$ cat src/rtl/rgb_pwm_sequencer_if.sv
// rgb_pwm_sequencer_if: enable in, PWM drives and sequence status out
interface rgb_pwm_sequencer_if;
   logic       en;
   logic       pwm_red;
   logic       pwm_green;
   logic       pwm_blue;
   logic [1:0] colour_idx;
   logic       busy;
   logic       cycle_done;
   modport master (output en, input pwm_red, pwm_green, pwm_blue, colour_idx, busy, cycle_done);
   modport slave (input en, output pwm_red, pwm_green, pwm_blue, colour_idx, busy, cycle_done);
endinterface

$ cat src/rtl/rgb_pwm_sequencer.sv
// rgb_pwm_sequencer: red -> green -> blue fade-in/hold/fade-out PWM for the SB_RGBA_DRV inputs
module rgb_pwm_sequencer #(
   parameter int PWM_BITS    = 8,
   parameter int STEP_CYCLES = 46875,
   parameter int HOLD_STEPS  = 64
) (
   input logic                hw_clk,
   input logic                rst,
   rgb_pwm_sequencer_if.slave bus
);
   localparam int TW = $clog2(STEP_CYCLES);
   localparam int HW = HOLD_STEPS > 1 ? $clog2(HOLD_STEPS) : 1;
   localparam logic [PWM_BITS-1:0] MAX = '1;
   localparam logic [TW-1:0] TICK_LAST = TW'(STEP_CYCLES - 1);
   localparam logic [HW-1:0] HOLD_LAST = HW'(HOLD_STEPS - 1);
   typedef enum logic [1:0] {IDLE, FADE_IN, HOLD, FADE_OUT} state_e;
   state_e              state_q, state_d;
   logic [TW-1:0]       tick_cnt_q, tick_cnt_d;
   logic [PWM_BITS-1:0] pwm_cnt_q, pwm_cnt_d;
   logic [HW-1:0]       hold_q, hold_d;
   logic [PWM_BITS-1:0] duty_q, duty_d;
   logic [PWM_BITS-1:0] duty_active_q, duty_active_d;
   logic [1:0]          colour_q, colour_d;
   logic [2:0]          pwm_q, pwm_d;
   logic                busy_q, done_q, done_d;
   logic                tick, run, lit;
   always_comb begin
      state_d  = state_q;
      duty_d   = duty_q;
      hold_d   = hold_q;
      colour_d = colour_q;
      done_d   = 1'b0;
      tick     = state_q != IDLE && tick_cnt_q == TICK_LAST;
      case (state_q)
         IDLE: state_d = FADE_IN;
         FADE_IN: if (tick) begin
            state_d = duty_q == MAX ? HOLD : FADE_IN;
            hold_d  = '0;
            duty_d  = duty_q == MAX ? duty_q : duty_q + 1'b1;
         end
         HOLD: if (tick) begin
            state_d = hold_q == HOLD_LAST ? FADE_OUT : HOLD;
            hold_d  = hold_q == HOLD_LAST ? hold_q : hold_q + 1'b1;
         end
         default: if (tick) begin
            state_d  = duty_q == '0 ? FADE_IN : FADE_OUT;
            duty_d   = duty_q == '0 ? duty_q : duty_q - 1'b1;
            colour_d = duty_q != '0 ? colour_q : colour_q == 2'd2 ? 2'd0 : colour_q + 2'd1;
            done_d   = duty_q == '0 && colour_q == 2'd2;
         end
      endcase
      // Dropping en beats any tick arriving on the same edge
      if (!bus.en) begin
         state_d  = IDLE;
         duty_d   = '0;
         hold_d   = '0;
         colour_d = '0;
         done_d   = 1'b0;
      end
   end
   assign run           = bus.en && state_q != IDLE;
   assign tick_cnt_d    = run && !tick ? tick_cnt_q + 1'b1 : '0;
   assign pwm_cnt_d     = run ? pwm_cnt_q + 1'b1 : '0;
   assign duty_active_d = !bus.en ? '0 : pwm_cnt_q == MAX ? duty_q : duty_active_q;
   assign lit           = bus.en && pwm_cnt_q < duty_active_q;
   assign pwm_d         = {lit && colour_q == 2'd2, lit && colour_q == 2'd1, lit && colour_q == 2'd0};
   always_ff @(posedge hw_clk) begin
      if (rst) begin
         state_q       <= IDLE;
         tick_cnt_q    <= '0;
         pwm_cnt_q     <= '0;
         hold_q        <= '0;
         duty_q        <= '0;
         duty_active_q <= '0;
         colour_q      <= '0;
         pwm_q         <= '0;
         busy_q        <= 1'b0;
         done_q        <= 1'b0;
      end else begin
         state_q       <= state_d;
         tick_cnt_q    <= tick_cnt_d;
         pwm_cnt_q     <= pwm_cnt_d;
         hold_q        <= hold_d;
         duty_q        <= duty_d;
         duty_active_q <= duty_active_d;
         colour_q      <= colour_d;
         pwm_q         <= pwm_d;
         busy_q        <= state_d != IDLE;
         done_q        <= done_d;
      end
   end
   assign bus.pwm_red    = pwm_q[0];
   assign bus.pwm_green  = pwm_q[1];
   assign bus.pwm_blue   = pwm_q[2];
   assign bus.colour_idx = colour_q;
   assign bus.busy       = busy_q;
   assign bus.cycle_done = done_q;
endmodule

$ cat src/flat_wrapper.sv
// flat-port wrapper written by rule: the top's interface ports become plain ports
module rgb_pwm_sequencer_flat 
#(
   parameter int PWM_BITS    = 8,
   parameter int STEP_CYCLES = 46875,
   parameter int HOLD_STEPS  = 64
)
  (hw_clk, rst, bus_en, bus_pwm_red, bus_pwm_green, bus_pwm_blue, bus_colour_idx, bus_busy, bus_cycle_done);
  rgb_pwm_sequencer_if bus_i ();
  input logic hw_clk;
  input logic rst;
  input wire logic [$bits(bus_i.en)-1:0] bus_en;
  output wire logic [$bits(bus_i.pwm_red)-1:0] bus_pwm_red;
  output wire logic [$bits(bus_i.pwm_green)-1:0] bus_pwm_green;
  output wire logic [$bits(bus_i.pwm_blue)-1:0] bus_pwm_blue;
  output wire logic [$bits(bus_i.colour_idx)-1:0] bus_colour_idx;
  output wire logic [$bits(bus_i.busy)-1:0] bus_busy;
  output wire logic [$bits(bus_i.cycle_done)-1:0] bus_cycle_done;
  assign bus_i.en = bus_en;
  assign bus_pwm_red = bus_i.pwm_red;
  assign bus_pwm_green = bus_i.pwm_green;
  assign bus_pwm_blue = bus_i.pwm_blue;
  assign bus_colour_idx = bus_i.colour_idx;
  assign bus_busy = bus_i.busy;
  assign bus_cycle_done = bus_i.cycle_done;
  rgb_pwm_sequencer #(.PWM_BITS(PWM_BITS), .STEP_CYCLES(STEP_CYCLES), .HOLD_STEPS(HOLD_STEPS)) u_core (.hw_clk(hw_clk), .rst(rst), .bus(bus_i));
endmodule
$ cat config.mk
export PLATFORM = asap7
export DESIGN_NAME = rgb_pwm_sequencer_flat
export DESIGN_NICKNAME = d
export VERILOG_FILES = /design/src/rtl/rgb_pwm_sequencer_if.sv /design/src/rtl/rgb_pwm_sequencer.sv /design/src/flat_wrapper.sv
export SDC_FILE = /design/constraint.sdc
export NUM_CORES = 1
export LEC_CHECK = 0
export BUFFER_PORTS_ARGS = -buffer_cell BUFx4_ASAP7_75t_R
export CORE_ASPECT_RATIO = 1.4
export CORE_MARGIN = 3
export CORE_UTILIZATION = 61
export CORNER = WC
export DETAILED_ROUTE_END_ITERATION = 7
export PLACE_DENSITY = 0.9
export SLEW_MARGIN = 20
export SYNTH_ARGS = -nofsm -noshare
export SYNTH_HDL_FRONTEND = slang
export SYNTH_SLANG_ARGS = --single-unit
$ cat constraint.sdc
# times in ps, capacitances in fF
create_clock -name hw_clk -period 640 [get_ports hw_clk]
set_input_delay 128 -clock hw_clk [delete_from_list [all_inputs] [get_ports hw_clk]]
set_output_delay 128 -clock hw_clk [all_outputs]
set_load 2 [all_outputs]
; ---- After elaboration in Yosys (flattened, before gate mapping)
; Index checks and enable logic that the tools add are counted.
[totals]
regBits = 55
out_inout_bits = 7
word_cells = 80
[classes]
n_reduce_logical = 25
n_eq_ne = 13
muxes = 18
n_bitwise = 7
n_lt_le_gt_ge = 1
add_sub_neg = 6
[op_table]
columns = cell, n
row1 = 8-bit 2-to-1 mux, 4
row2 = 6-bit 2-to-1 mux, 3
row3 = 16-bit by 1-bit adder with 16-bit output (second input constant), 1
row4 = 8-bit by 1-bit adder with 8-bit output (second input constant), 2
row5 = 16-bit == test (second input constant), 1
row6 = 8-bit == test (second input constant), 2
row7 = 8-bit one-hot mux with 2 select lines, 1
row8 = 2-bit 2-to-1 mux, 7
row9 = 6-bit one-hot mux with 2 select lines, 1
row10 = 1-bit logical AND, 8
row11 = 8-bit zero test, 1
row12 = 8-bit < comparator, 1
row13 = 4-bit AND reduction, 2
row14 = 8-bit nonzero test, 1
row15 = 2-bit OR reduction, 4
row16 = 8-bit by 1-bit subtractor with 8-bit output (second input constant), 1
row17 = 1-bit inverter, 7
row18 = 6-bit by 1-bit adder with 6-bit output (second input constant), 1
row19 = 6-bit == test (second input constant), 1
row20 = 2-bit != test (second input constant), 3
row21 = 2-bit one-hot mux with 3 select lines, 1
row22 = 2-bit nonzero test, 3
row23 = 6-bit OR reduction, 1
row24 = 2-bit by 1-bit == test with 1-bit output (second input constant), 2
row25 = 8 further kinds, 11

; ---- Depth between registers and ports, before layout
; Gate-level depths: netlist of the first run.
[depth]
ltp_word = 6
mapped_depth = 9

; ---- Least setup slack after synthesis of the first run
; OpenSTA, ideal clock, no wires.
[synth_timing]
kind = reg-to-reg
startpoint = register u_core.pwm_cnt_q[0]
endpoint = register u_core.duty_active_q[6]
arrival_ps = 491.0
path_buffers = 3
setup_ps = 27.6
required_time_ps = 612.4
path_stages_with_launch = 10
slack_ps = 121.5
path_cell_list = DFFHQNx1 OR3x1 OR2x2 OR3x1 OR3x1 BUFx2 BUFx2 NAND2x1 OA211x2 BUFx2
[synth_via]
elab_chain_cells = 1
[synth_rtl]
columns = element, line
row1 = from (decl), rgb_pwm_sequencer.sv:19  ; logic [PWM_BITS-1:0] pwm_cnt_q, pwm_cnt_d;
row2 = from (signal assigned), rgb_pwm_sequencer.sv:82  ; pwm_cnt_q <= pwm_cnt_d;
row3 = 8-bit == test, rgb_pwm_sequencer.sv:64  ; assign duty_active_d = !bus.en ? '0 : pwm_cnt_q == MAX ? duty_q : duty_active_q;
row4 = to (signal assigned), rgb_pwm_sequencer.sv:85  ; duty_active_q <= duty_active_d;
row5 = to (decl), rgb_pwm_sequencer.sv:22  ; logic [PWM_BITS-1:0] duty_active_q, duty_active_d;
; Every way passes these cells.
; A chain may end at the register's enable or synchronous reset.

; ---- Worst setup path after layout of the first run
[layout_timing]
startpoint = register u_core.state_q[0]
endpoint = register u_core.duty_q[6]
[layout_via]
elab_chain_cells = 4
elab_cells_between_ends = 11
[layout_rtl]
columns = element, line
row1 = from (decl), rgb_pwm_sequencer.sv:17  ; state_e state_q, state_d;
row2 = from (signal assigned), rgb_pwm_sequencer.sv:80  ; state_q <= state_d;
row3 = 2-bit == test / 2-bit zero test (equally long branches), rgb_pwm_sequencer.sv:34  ; case (state_q)
row4 = 2-bit OR reduction (no line), --
row5 = 1-bit inverter (no line), --
row6 = 4-bit AND reduction (no line), --
row7 = to (signal assigned), rgb_pwm_sequencer.sv:84  ; duty_q <= duty_d;
row8 = to (decl), rgb_pwm_sequencer.sv:21  ; logic [PWM_BITS-1:0] duty_q, duty_d;
; Several ways; a longest one is shown, not always the timed one.

==> flow_metrics.py, run 1 <==
metrics = {
    "drt": {
        "drt_pass1_iterations": 2,
        "routed_wl_um": 583,
        "drc": 0,
        "drt-m2-wl_um": 224,
        "ant_nets": 0,
        "first_iter_violations": 81,
        "num_vias": 2520,
        "routedWlPerCell_um": 1.52,
        "wl_m4_um": 22,
        "viasPerCell": 6.58,
        "wl_m3_um": 322,
    },
    "finish": {
        "n_antenna_cell": 0,
        "final_core_util": 0.680,
        "nets": 318,
        "layout-drive-gt1-share": 0.238,
        "synthToLayoutAreaGrowth_pct": 5.50,
    },
    "timing": {
        "fmax_mhz": 1820,
        "finalCritPeriodShare": 0.859,
        "slew_headroom": 0.344,
        "clock_skew_ps": 11.7,
        "fin_crit_ps": 549,
        "slew_violations": 0,
        "setup_viol": 0,
        "worstMarginPinSlew_ps": 210,
        "rsz0062_at_grt": "no",
        "finalHoldViolCount": 0,
        "fin_setup_tns_ps": 0,
    },
    "power_and_ir_drop": {
        "powerDensity_nw_per_um2": 3140,
        "leakage_uw": 0.553,
        "finalPower_uw": 133,
        "vdd_drop_max_v": 0.00159,
    },
    "synthesis": {
        "yosysWarnings": 1,
        "synth_cells": 322,
        "synth_top_area_cell": "DFFHQNx1",
        "ys_top_cells_by_area": "DFFHQNx1 (40%), NAND2x1 (6.5%), AND3x1 (5.4%)",
        "yosys_register_bits": 55,
        "syn_area_um2": 40.3,
        "yosysSeqAreaShare": 0.398,
        "synth_cell_types": 31,
        "synth_top_area_frac": 0.398,
        "syn_nets": 326,
        "syn_avg_cell_area_um2": 0.125,
    },
    "floorplanning": {
        "die_h_um": 15.6,
        "fp.dieW_um": 12.9,
        "core-area_um2": 62.5,
        "fp-row-count": 34,
        "start_util": 0.645,
        "io_pins": 10,
        "die_area_um2": 201,
    },
    "worst_setup_path": {
        "ff2ff_path_depth": 9,
        "cp_data_arrival_time_ps": 619,
        "startpoint_type": "register",
        "crit_type": "register to register",
        "required_ps": 710,
        "critPathMaxFanout": 6,
        "end_kind": "register",
    },
    "cts": {
        "clkLatencyLatePin_ps": 90,
        "cts_buffers": 5,
        "cts_setup_buffers": 0,
        "tritoncts": "built",
        "root_buffer": "BUFx2",
        "htree_num_levels": 2,
        "postCtsResizedCells": 0,
        "cts_buffer_depth": 2,
        "holdBufCountCts": 0,
        "clock_sinks": 55,
        "path_clk_slew_ps": 76,
    },
    "global_route": {
        "grtUsageTotal": 0.0362,
        "grt_max_degree": 21,
        "grt_pass1_vias": 2422,
        "grt_overflow_total": 0,
        "grt_pass1_wl_um": 1000,
    },
    "place": {
        "hpwl_um": 451,
        "port_buffers": 9,
        "place_congestion": 0.528,
    },
    "status": {
        "status": "finished, final reports clean",
    },
    "hold_path": {
        "holdPathStages": 1,
        "holdCritPathClass": "register to register",
    },
    "run": {
        "max_cap_violations": 0,
    },
}
-- Yosys cell counts (all sizes together) --
master and number:
AND3 25, OA211 11, XNOR2 8, OAI21 8, AO22 2, FA 1
OR4 12, OR3 21, AND5 3, XOR2 3, AND2 14, DFFHQN 55
MAJ 1, OA22 2, BUF 25, AOI21 4, OA21 5, OR5 3
AO221 1, AO21 7, NOR3 1, NAND2 30, AO32 3, AO222 1
NOR2 8, AOI211 4, INV 42, AND4 9, OR2 13
-- flip-flops by register name, indices dropped and copies added (netlist names) --
name,count
u_core.bus.busy,1
u_core.bus.cycle_done,1
u_core.tick_cnt_q,16
u_core.pwm_cnt_q,8
u_core.duty_q,8
u_core.pwm_q,3
u_core.duty_active_q,8
u_core.bus.colour_idx,2
u_core.hold_q,6
u_core.state_q,2
-- stage by stage --
stage | cell area (um^2) | hold WS (ps) | setup slack, ps | instances
finish | 42.5 | 92.3 | 90.5 | 383
global placement | 41.4 | 90.2 | 115 | 375
CTS | 42.5 | 89.8 | 95.9 | 383
global route | 42.5 | 95.7 | 67.8 | 383
floorplan | 40.3 | 85.2 | 121 | 322
detailed placement | 41.4 | 91.5 | 112 | 375
-- routing by layer --
layer  track usage  up-vias  share of wire
M1               -     1064              -
M2          0.0704     1375           0.38
M3          0.0818       67           0.55
M4         0.00951       14          0.038
M5          0.0113        0          0.024
M6               0        0              0
M7               0        -              0
-- cells in the final DEF (no fill, tap or decap), types with 5 or more instances in the layout --
cell / instances
AO21x1: 7
BUFx2: 7
OAI21x1: 8
BUFx4: 9
OR2x2: 13
XNOR2x2: 7
INVx1: 42
OA21x2: 5
NOR2x1: 8
OR4x1: 12
NAND2x1: 30
AND3x1: 25
AND2x2: 14
OR3x1: 21
AND4x1: 9
OA211x2: 11
DFFHQNx1: 55
-- worst paths after layout --
check / to / slack (ps) / from
worst max-delay path: u_core.duty_q[6] / 91 / u_core.state_q[0]
worst min-delay path: u_core.tick_cnt_q[14] / 92 / u_core.tick_cnt_q[14]
worst max register to register: u_core.duty_q[6] / 91 / u_core.state_q[0]
worst min register to register: u_core.tick_cnt_q[14] / 92 / u_core.tick_cnt_q[14]
-- layout make-up --
class | count | area (um^2)
repair buffers | 10 | 0.991
clock buffers | 8 | 1.08
multi-input cells | 200 | 20.6
flip-flops and latches | 55 | 16.0
fillers | 303 | 20.0
inverters | 42 | 1.84
well taps | 68 | 1.98
-- worst max-delay path: stages (launching register included) --
cell	delay, ps
DFFHQNx1	116
INVx1	45
NAND2x1	51
INVx1	51
FAx1	60
INVx1	41
OR4x1	66
AOI211x1	27
XNOR2x2	43
AND2x2	28
-- report_power, final --
| part | internal, uW | total (uW) | switching, uW |
|---|---|---|---|
| combinational | 1.41 | 3.91 | 2.10 |
| clock | 24.9 | 49.3 | 24.3 |
| sequential | 79.8 | 80.2 | 0.278 |
-- cell families (layout without fill, tap and decap cells) --
family                     count (synthesis)  count (layout)  synth area share
AOI/OAI and AO/OA                         48              48             0.142
xor gates and xnor gates                  11              11            0.0442
adders and majority gates                  2               2           0.00833
DFF                                       55              55             0.398
buffers and inverters                     67              60            0.0912
and+or+nand+nor                          139             139             0.316
No activity file was read; power rests on OpenSTA's default activity.
==> run 2, diff against run 1 <==
- ABC_AREA: default -> 1
- CORE_UTILIZATION: 61 -> 62
==> run 2 against run 1 <==
First-iteration DRC count decreased by 51%. Count of clock-buffer cells in the layout decreased by 1. Setup slack gained 55 ps. Die area rose by 12%. Sequential share of layout area fell by 7.5 points. Critical endpoint unchanged. Hold slack worse by 22 ps. Critical path depth down 1. Core utilization increased by 0.72 points.
==> flow_metrics.py, run 2 <==
metrics = {
    "floorplanning": {
        "start_util": 0.640,
        "io_pins": 10,
        "die_h_um": 16.6,
        "fp-row-count": 38,
        "core-area_um2": 77.0,
        "die_area_um2": 224,
        "fp.dieW_um": 13.5,
    },
    "global_route": {
        "grt_overflow_total": 0,
        "grt_pass1_wl_um": 1260,
        "grt_max_degree": 20,
        "grtUsageTotal": 0.0411,
        "grt_pass1_vias": 3021,
    },
    "synthesis": {
        "synth_top_area_cell": "DFFHQNx1",
        "yosysSeqAreaShare": 0.325,
        "synth_cell_types": 38,
        "syn_area_um2": 49.3,
        "syn_avg_cell_area_um2": 0.121,
        "ys_top_cells_by_area": "DFFHQNx1 (33%), NOR2x1 (9.6%), NAND2x1 (6.9%)",
        "synth_flop_cell": "DFFHQNx1",
        "ys_async_sr_fraction": 0,
        "yosys-top-cells-count": "INVx1 (61), DFFHQNx1 (55), NOR2x1 (54), NAND2x1 (39), AND3x1 (26)",
        "synth_cells": 406,
        "yosysWarnings": 1,
        "syn_nets": 410,
        "synth_most_common_cell": "INVx1",
        "synth_top_area_frac": 0.325,
        "yosys_register_bits": 55,
    },
    "worst_setup_path": {
        "startpoint_type": "register",
        "path_buf_inv": 1,
        "worstSetupPathDepth": 8,
        "end_kind": "register",
        "crit_type": "register to register",
        "cp_data_arrival_time_ps": 564,
        "cp_slowest_cell": "DFFHQNx1",
        "crit_chain": "NAND2x2, INVx4, FAx1, NAND2x2, OAI21x1, NAND2x1, AND2x2, AOI21x1",
        "crit_family": "simple AND/OR/NAND/NOR gates",
        "reg2reg_slack_ps": 146,
        "crit_path_start": "u_core.state_q[1]",
        "critPathMaxFanout": 11,
        "cp_common_cell": "NAND2x2",
        "required_ps": 710,
        "crit_path_end": "u_core.duty_q[6]",
        "worstReg2RegEnd": "u_core.duty_q[6]",
        "ff2ff_path_depth": 8,
        "cpPeakStageDelay_ps": 159,
        "r2r-start": "u_core.state_q[1]",
    },
    "timing": {
        "setup_viol": 0,
        "fmax_mhz": 2020,
        "fin_crit_ps": 494,
        "rsz0062_at_grt": "no",
        "finalHoldViolCount": 0,
        "finalCritPeriodShare": 0.772,
        "clock_skew_ps": 11.5,
        "slew_violations": 0,
        "worstMarginPinSlew_ps": 173,
        "fin_setup_tns_ps": 0,
        "fin_ws_ps": 146,
        "slew_headroom": 0.458,
    },
    "place": {
        "port_buffers": 9,
        "post-place-ws_ps": 157,
        "hpwl_um": 606,
        "place_congestion": 0.535,
    },
    "cts": {
        "clkLatencyLatePin_ps": 93,
        "path_clk_slew_ps": 81,
        "clock_sinks": 55,
        "cts_setup_buffers": 0,
        "cts_buffer_depth": 2,
        "htree_num_levels": 2,
        "cts_buffers": 5,
        "root_buffer": "BUFx2",
        "postCtsResizedCells": 0,
        "tritoncts": "built",
        "holdBufCountCts": 0,
    },
    "run": {
        "max_cap_violations": 0,
    },
    "drt": {
        "viasPerCell": 6.07,
        "first_iter_violations": 40,
        "routed_wl_um": 739,
        "num_vias": 2986,
        "routedWlPerCell_um": 1.50,
        "drc": 0,
        "ant_nets": 0,
        "drt_pass1_iterations": 3,
    },
    "power_and_ir_drop": {
        "vdd_drop_max_v": 0.00104,
        "powerDensity_nw_per_um2": 2640,
        "leakage_uw": 0.671,
    },
    "finish": {
        "layout-drive-gt1-share": 0.195,
        "synthToLayoutAreaGrowth_pct": 7.36,
        "final_cell_mix": "INVx1 (61), DFFHQNx1 (55), NOR2x1 (54)",
        "nets": 419,
        "final_common_cell": "INVx1",
        "top_register": "u_core.tick_cnt_q",
        "largest_register_ffs": 16,
        "seq_area_um2": 16.0,
        "multi_input_area_um2": 29.0,
        "n_antenna_cell": 0,
        "n_fill_cell": 392,
    },
    "hold_path": {
        "holdCritPathClass": "input pin to register",
    },
    "status": {
        "status": "finished, final reports clean",
    },
}
run 2: changes by cell type after synthesis, sizes merged, moves of 10 or more:
cell   delta
NOR2     +49
OR4      -10
AO21     +20
AOI21    +21
OAI21    +10
NAND3    +12
OR3      -15
BUF      -17
INV      +27
OA211    -10
NAND2    +14
run 2: layer usage:
metal,vias up,track usage,routed length [um]
M2,1605,0.0720,254
M4,14,0.0109,29
M5,0,0.0131,20
M3,61,0.0992,435
M6,0,0,0
M1,1306,-,-
M7,-,0,0
run 2: final cells by class:
class / count / share of cell area
multi-input cells: 274 / 0.548
flip-flops and latches: 55 / 0.303
inverters: 69 / 0.0631
well taps: 76 / 0.0419
clock buffers: 7 / 0.0190
repair buffers: 10 / 0.0187
clock inverters: 1 / 0.00661
run 2: kinds of logic (layout without fill, tap and decap cells):
| family | after synthesis | after routing | share of synthesized area |
|---|---|---|---|
| adder cells (fa/ha/maj) | 3 | 3 | 0.00946 |
| flip-flops | 55 | 55 | 0.325 |
| AND/OR/NAND/NOR | 171 | 171 | 0.343 |
| buffers and inverters | 77 | 87 | 0.0866 |
| XOR/XNOR | 15 | 15 | 0.0488 |
| AO/OA/AOI/OAI | 85 | 85 | 0.187 |
run 2: worst min-delay path by stage:
stage / start / to / slack, ps / depth (start not counted)
finish: rst / u_core.bus.busy / 71 / 2
global route: rst / u_core.bus.busy / 63 / 2
detailed placement: u_core.tick_cnt_q[13] / u_core.tick_cnt_q[13] / 80 / 1
floorplan: u_core.tick_cnt_q[13] / u_core.tick_cnt_q[13] / 77 / 1
global placement: u_core.tick_cnt_q[13] / u_core.tick_cnt_q[13] / 80 / 1
CTS: rst / u_core.bus.busy / 67 / 2
run 2: metrics by stage:
| step | hold WS (ps) | utilization | total power [uW] | cells | instance area, um^2 |
|---|---|---|---|---|---|
| after floorplan | 77.1 | - | 90.3 | 406 | 49.3 |
| after global placement | 79.6 | 0.670 | 90.9 | 484 | 51.6 |
| after detailed placement | 80.0 | 0.670 | 91.1 | 484 | 51.6 |
| after CTS | 67.3 | 0.687 | 140 | 492 | 52.9 |
| after global routing | 62.8 | 0.687 | 143 | 492 | 52.9 |
| final | 70.7 | 0.687 | 140 | 492 | 52.9 |
run 2: power by group:
part / internal (uW) / switching [uW] / total, uW
Combinational: 2.49 / 4.42 / 7.41
Clock: 25.2 / 26.6 / 51.8
Sequential: 79.9 / 0.391 / 80.4
==> run 3, diff against run 2 <==
- clock period: 640 -> 480 ps (I/O delays scaled with it)
==> run 3 against run 2 <==
Sequential power grew 33%. First-iteration DRC count grew to 2.6 times the previous value. Fmax is 9.3% higher. Hold slack got worse by 30 ps. Critical path depth increased by 1. Clock skew rose by 0.37 ps. Largest cell class unchanged. Cell count increased by 1.2%. Clock power grew 17%. Wire length increased by 1.6%. Count of clock-buffer cells in the layout is 1 lower.
==> flow_metrics.py, run 3 (synthesized netlist as in run 2, its figures left out) <==
metrics = {
    "status": {
        "status": "finished, final reports clean",
    },
    "drt": {
        "ant_nets": 0,
        "num_vias": 3055,
        "drc": 0,
        "drt_pass1_iterations": 4,
        "first_iter_violations": 105,
        "routed_wl_um": 751,
        "wl_m3_um": 442,
        "wl_m4_um": 35,
        "drt-m2-wl_um": 257,
        "viasPerCell": 6.13,
        "routedWlPerCell_um": 1.51,
        "highest_layer": "M5",
    },
    "power_and_ir_drop": {
        "finalPower_uw": 178,
        "clkPwrFrac": 0.341,
        "vdd_drop_max_v": 0.00157,
        "p_int_uw": 136,
        "powerDensity_nw_per_um2": 3350,
        "p_comb_frac": 0.056,
        "seqPwrFrac": 0.603,
        "p_sw_uw": 40.5,
        "p_sw_frac": 0.228,
        "leakage_uw": 0.675,
    },
    "worst_setup_path": {
        "ff2ff_path_depth": 9,
        "critPathMaxFanout": 17,
        "cp_slowest_cell": "DFFHQNx1",
        "startpoint_type": "register",
        "worstReg2RegEnd": "u_core.duty_active_q[4]",
        "cp_data_arrival_time_ps": 521,
        "end_kind": "register",
        "cpPeakStageDelay_ps": 116,
        "required_ps": 548,
        "crit_path_end": "u_core.duty_active_q[4]",
        "reg2reg_slack_ps": 28,
        "r2r-start": "u_core.pwm_cnt_q[0]",
        "crit_type": "register to register",
        "crit_chain": "NOR2x2, AND2x4, NAND2x2, NOR2x1, NAND2x2, NOR2x2, NAND2x2, NOR2x1, NOR2x1",
        "crit_path_start": "u_core.pwm_cnt_q[0]",
    },
    "cts": {
        "cts_buffers": 5,
        "path_clk_slew_ps": 81,
        "postCtsResizedCells": 0,
        "clkLatencyLatePin_ps": 91,
        "cts_buffer_depth": 2,
        "holdBufCountCts": 0,
        "htree_num_levels": 2,
        "cts_setup_buffers": 0,
        "root_buffer": "BUFx2",
        "tritoncts": "built",
        "clock_sinks": 55,
    },
    "global_route": {
        "grt_max_degree": 20,
        "grt_overflow_total": 0,
        "grtUsageTotal": 0.0426,
        "grt_pass1_vias": 3105,
        "grt_pass1_wl_um": 1310,
    },
    "floorplanning": {
        "fp.dieW_um": 13.5,
        "fp-row-count": 38,
        "die_area_um2": 224,
        "die_h_um": 16.6,
        "start_util": 0.640,
        "io_pins": 10,
        "core-area_um2": 77.0,
    },
    "finish": {
        "n_antenna_cell": 0,
        "layout-drive-gt1-share": 0.206,
        "top_register": "u_core.tick_cnt_q",
        "final_common_cell": "INVx1",
        "largest_register_ffs": 16,
        "synthToLayoutAreaGrowth_pct": 7.42,
        "fin_area_um2": 53.0,
        "final_cell_mix": "INVx1 (61), DFFHQNx1 (55), NOR2x1 (54)",
        "nets": 425,
    },
    "timing": {
        "clock_skew_ps": 11.9,
        "fmax_mhz": 2210,
        "slew_violations": 0,
        "worstMarginPinSlew_ps": 141,
        "hold_ws_ps": 41.2,
        "fin_ws_ps": 27.9,
        "fin_crit_ps": 452,
        "fin_setup_tns_ps": 0,
        "setup_viol": 0,
        "finalCritPeriodShare": 0.942,
        "rsz0062_at_grt": "no",
        "slew_headroom": 0.559,
        "finalHoldViolCount": 0,
    },
    "place": {
        "place_area_um2": 52.0,
        "post-place-ws_ps": 44.5,
        "place_congestion": 0.541,
        "port_buffers": 9,
        "hpwl_um": 625,
    },
    "hold_path": {
        "holdPathStages": 3,
        "holdCritPathClass": "input pin to register",
    },
    "run": {
        "max_cap_violations": 0,
    },
}
## run 3: changes by cell type in the layout (fill, tap and decap cells not counted), sizes merged
cell / delta
BUF: +5
CKINVDC: -1
INV: +2
## run 3: critical path: cells and delay by family (launching register included)
| family | cells | cell delay, ps |
|---|---|---|
| AND/OR/NAND/NOR | 9 | 310 |
| flip-flops | 1 | 116 |
## run 3: metal layers
metal | track usage | vias to the layer above
M1 | - | 1318
M7 | 0 | -
M4 | 0.00908 | 13
M2 | 0.0786 | 1644
M6 | 0 | 0
M3 | 0.103 | 80
M5 | 0.0110 | 0
## run 3: per-stage QoR
step / util / std cells
floorplan: - / 406
global placement: 0.676 / 490
detailed placement: 0.676 / 490
CTS: 0.688 / 498
global route: 0.688 / 498
finish: 0.688 / 498
## run 3: power by group through the flow
stage          Sequential (uW)  Combinational, uW  Clock (uW)
5_1_grt                    107               10.5        64.5
3_5_place_dp               111               10.0           0
2_1_floorplan              111               9.01           0
4_1_cts                    107               10.1        61.3
3_3_place_gp               111               9.92           0
6_report                   107               10.0        60.5
## run 3: layout make-up
type | instances | area [um^2]
well taps | 76 | 2.22
repair buffers | 16 | 1.43
inverters | 69 | 3.34
fillers | 394 | 24.0
flip-flops and latches | 55 | 16.0
clock inverters | 2 | 0.146
multi-input cells | 274 | 29.0
clock buffers | 6 | 0.802
## run 3: worst min path at each step
stage	startpoint	endpoint	slack (ps)
final	bus_en	u_core.pwm_q[0]	41
after global routing	bus_en	u_core.pwm_q[0]	35
after CTS	bus_en	u_core.pwm_q[0]	39
after detailed placement	u_core.tick_cnt_q[13]	u_core.tick_cnt_q[13]	80
after global placement	u_core.tick_cnt_q[13]	u_core.tick_cnt_q[13]	79
after floorplan	u_core.tick_cnt_q[13]	u_core.tick_cnt_q[13]	77
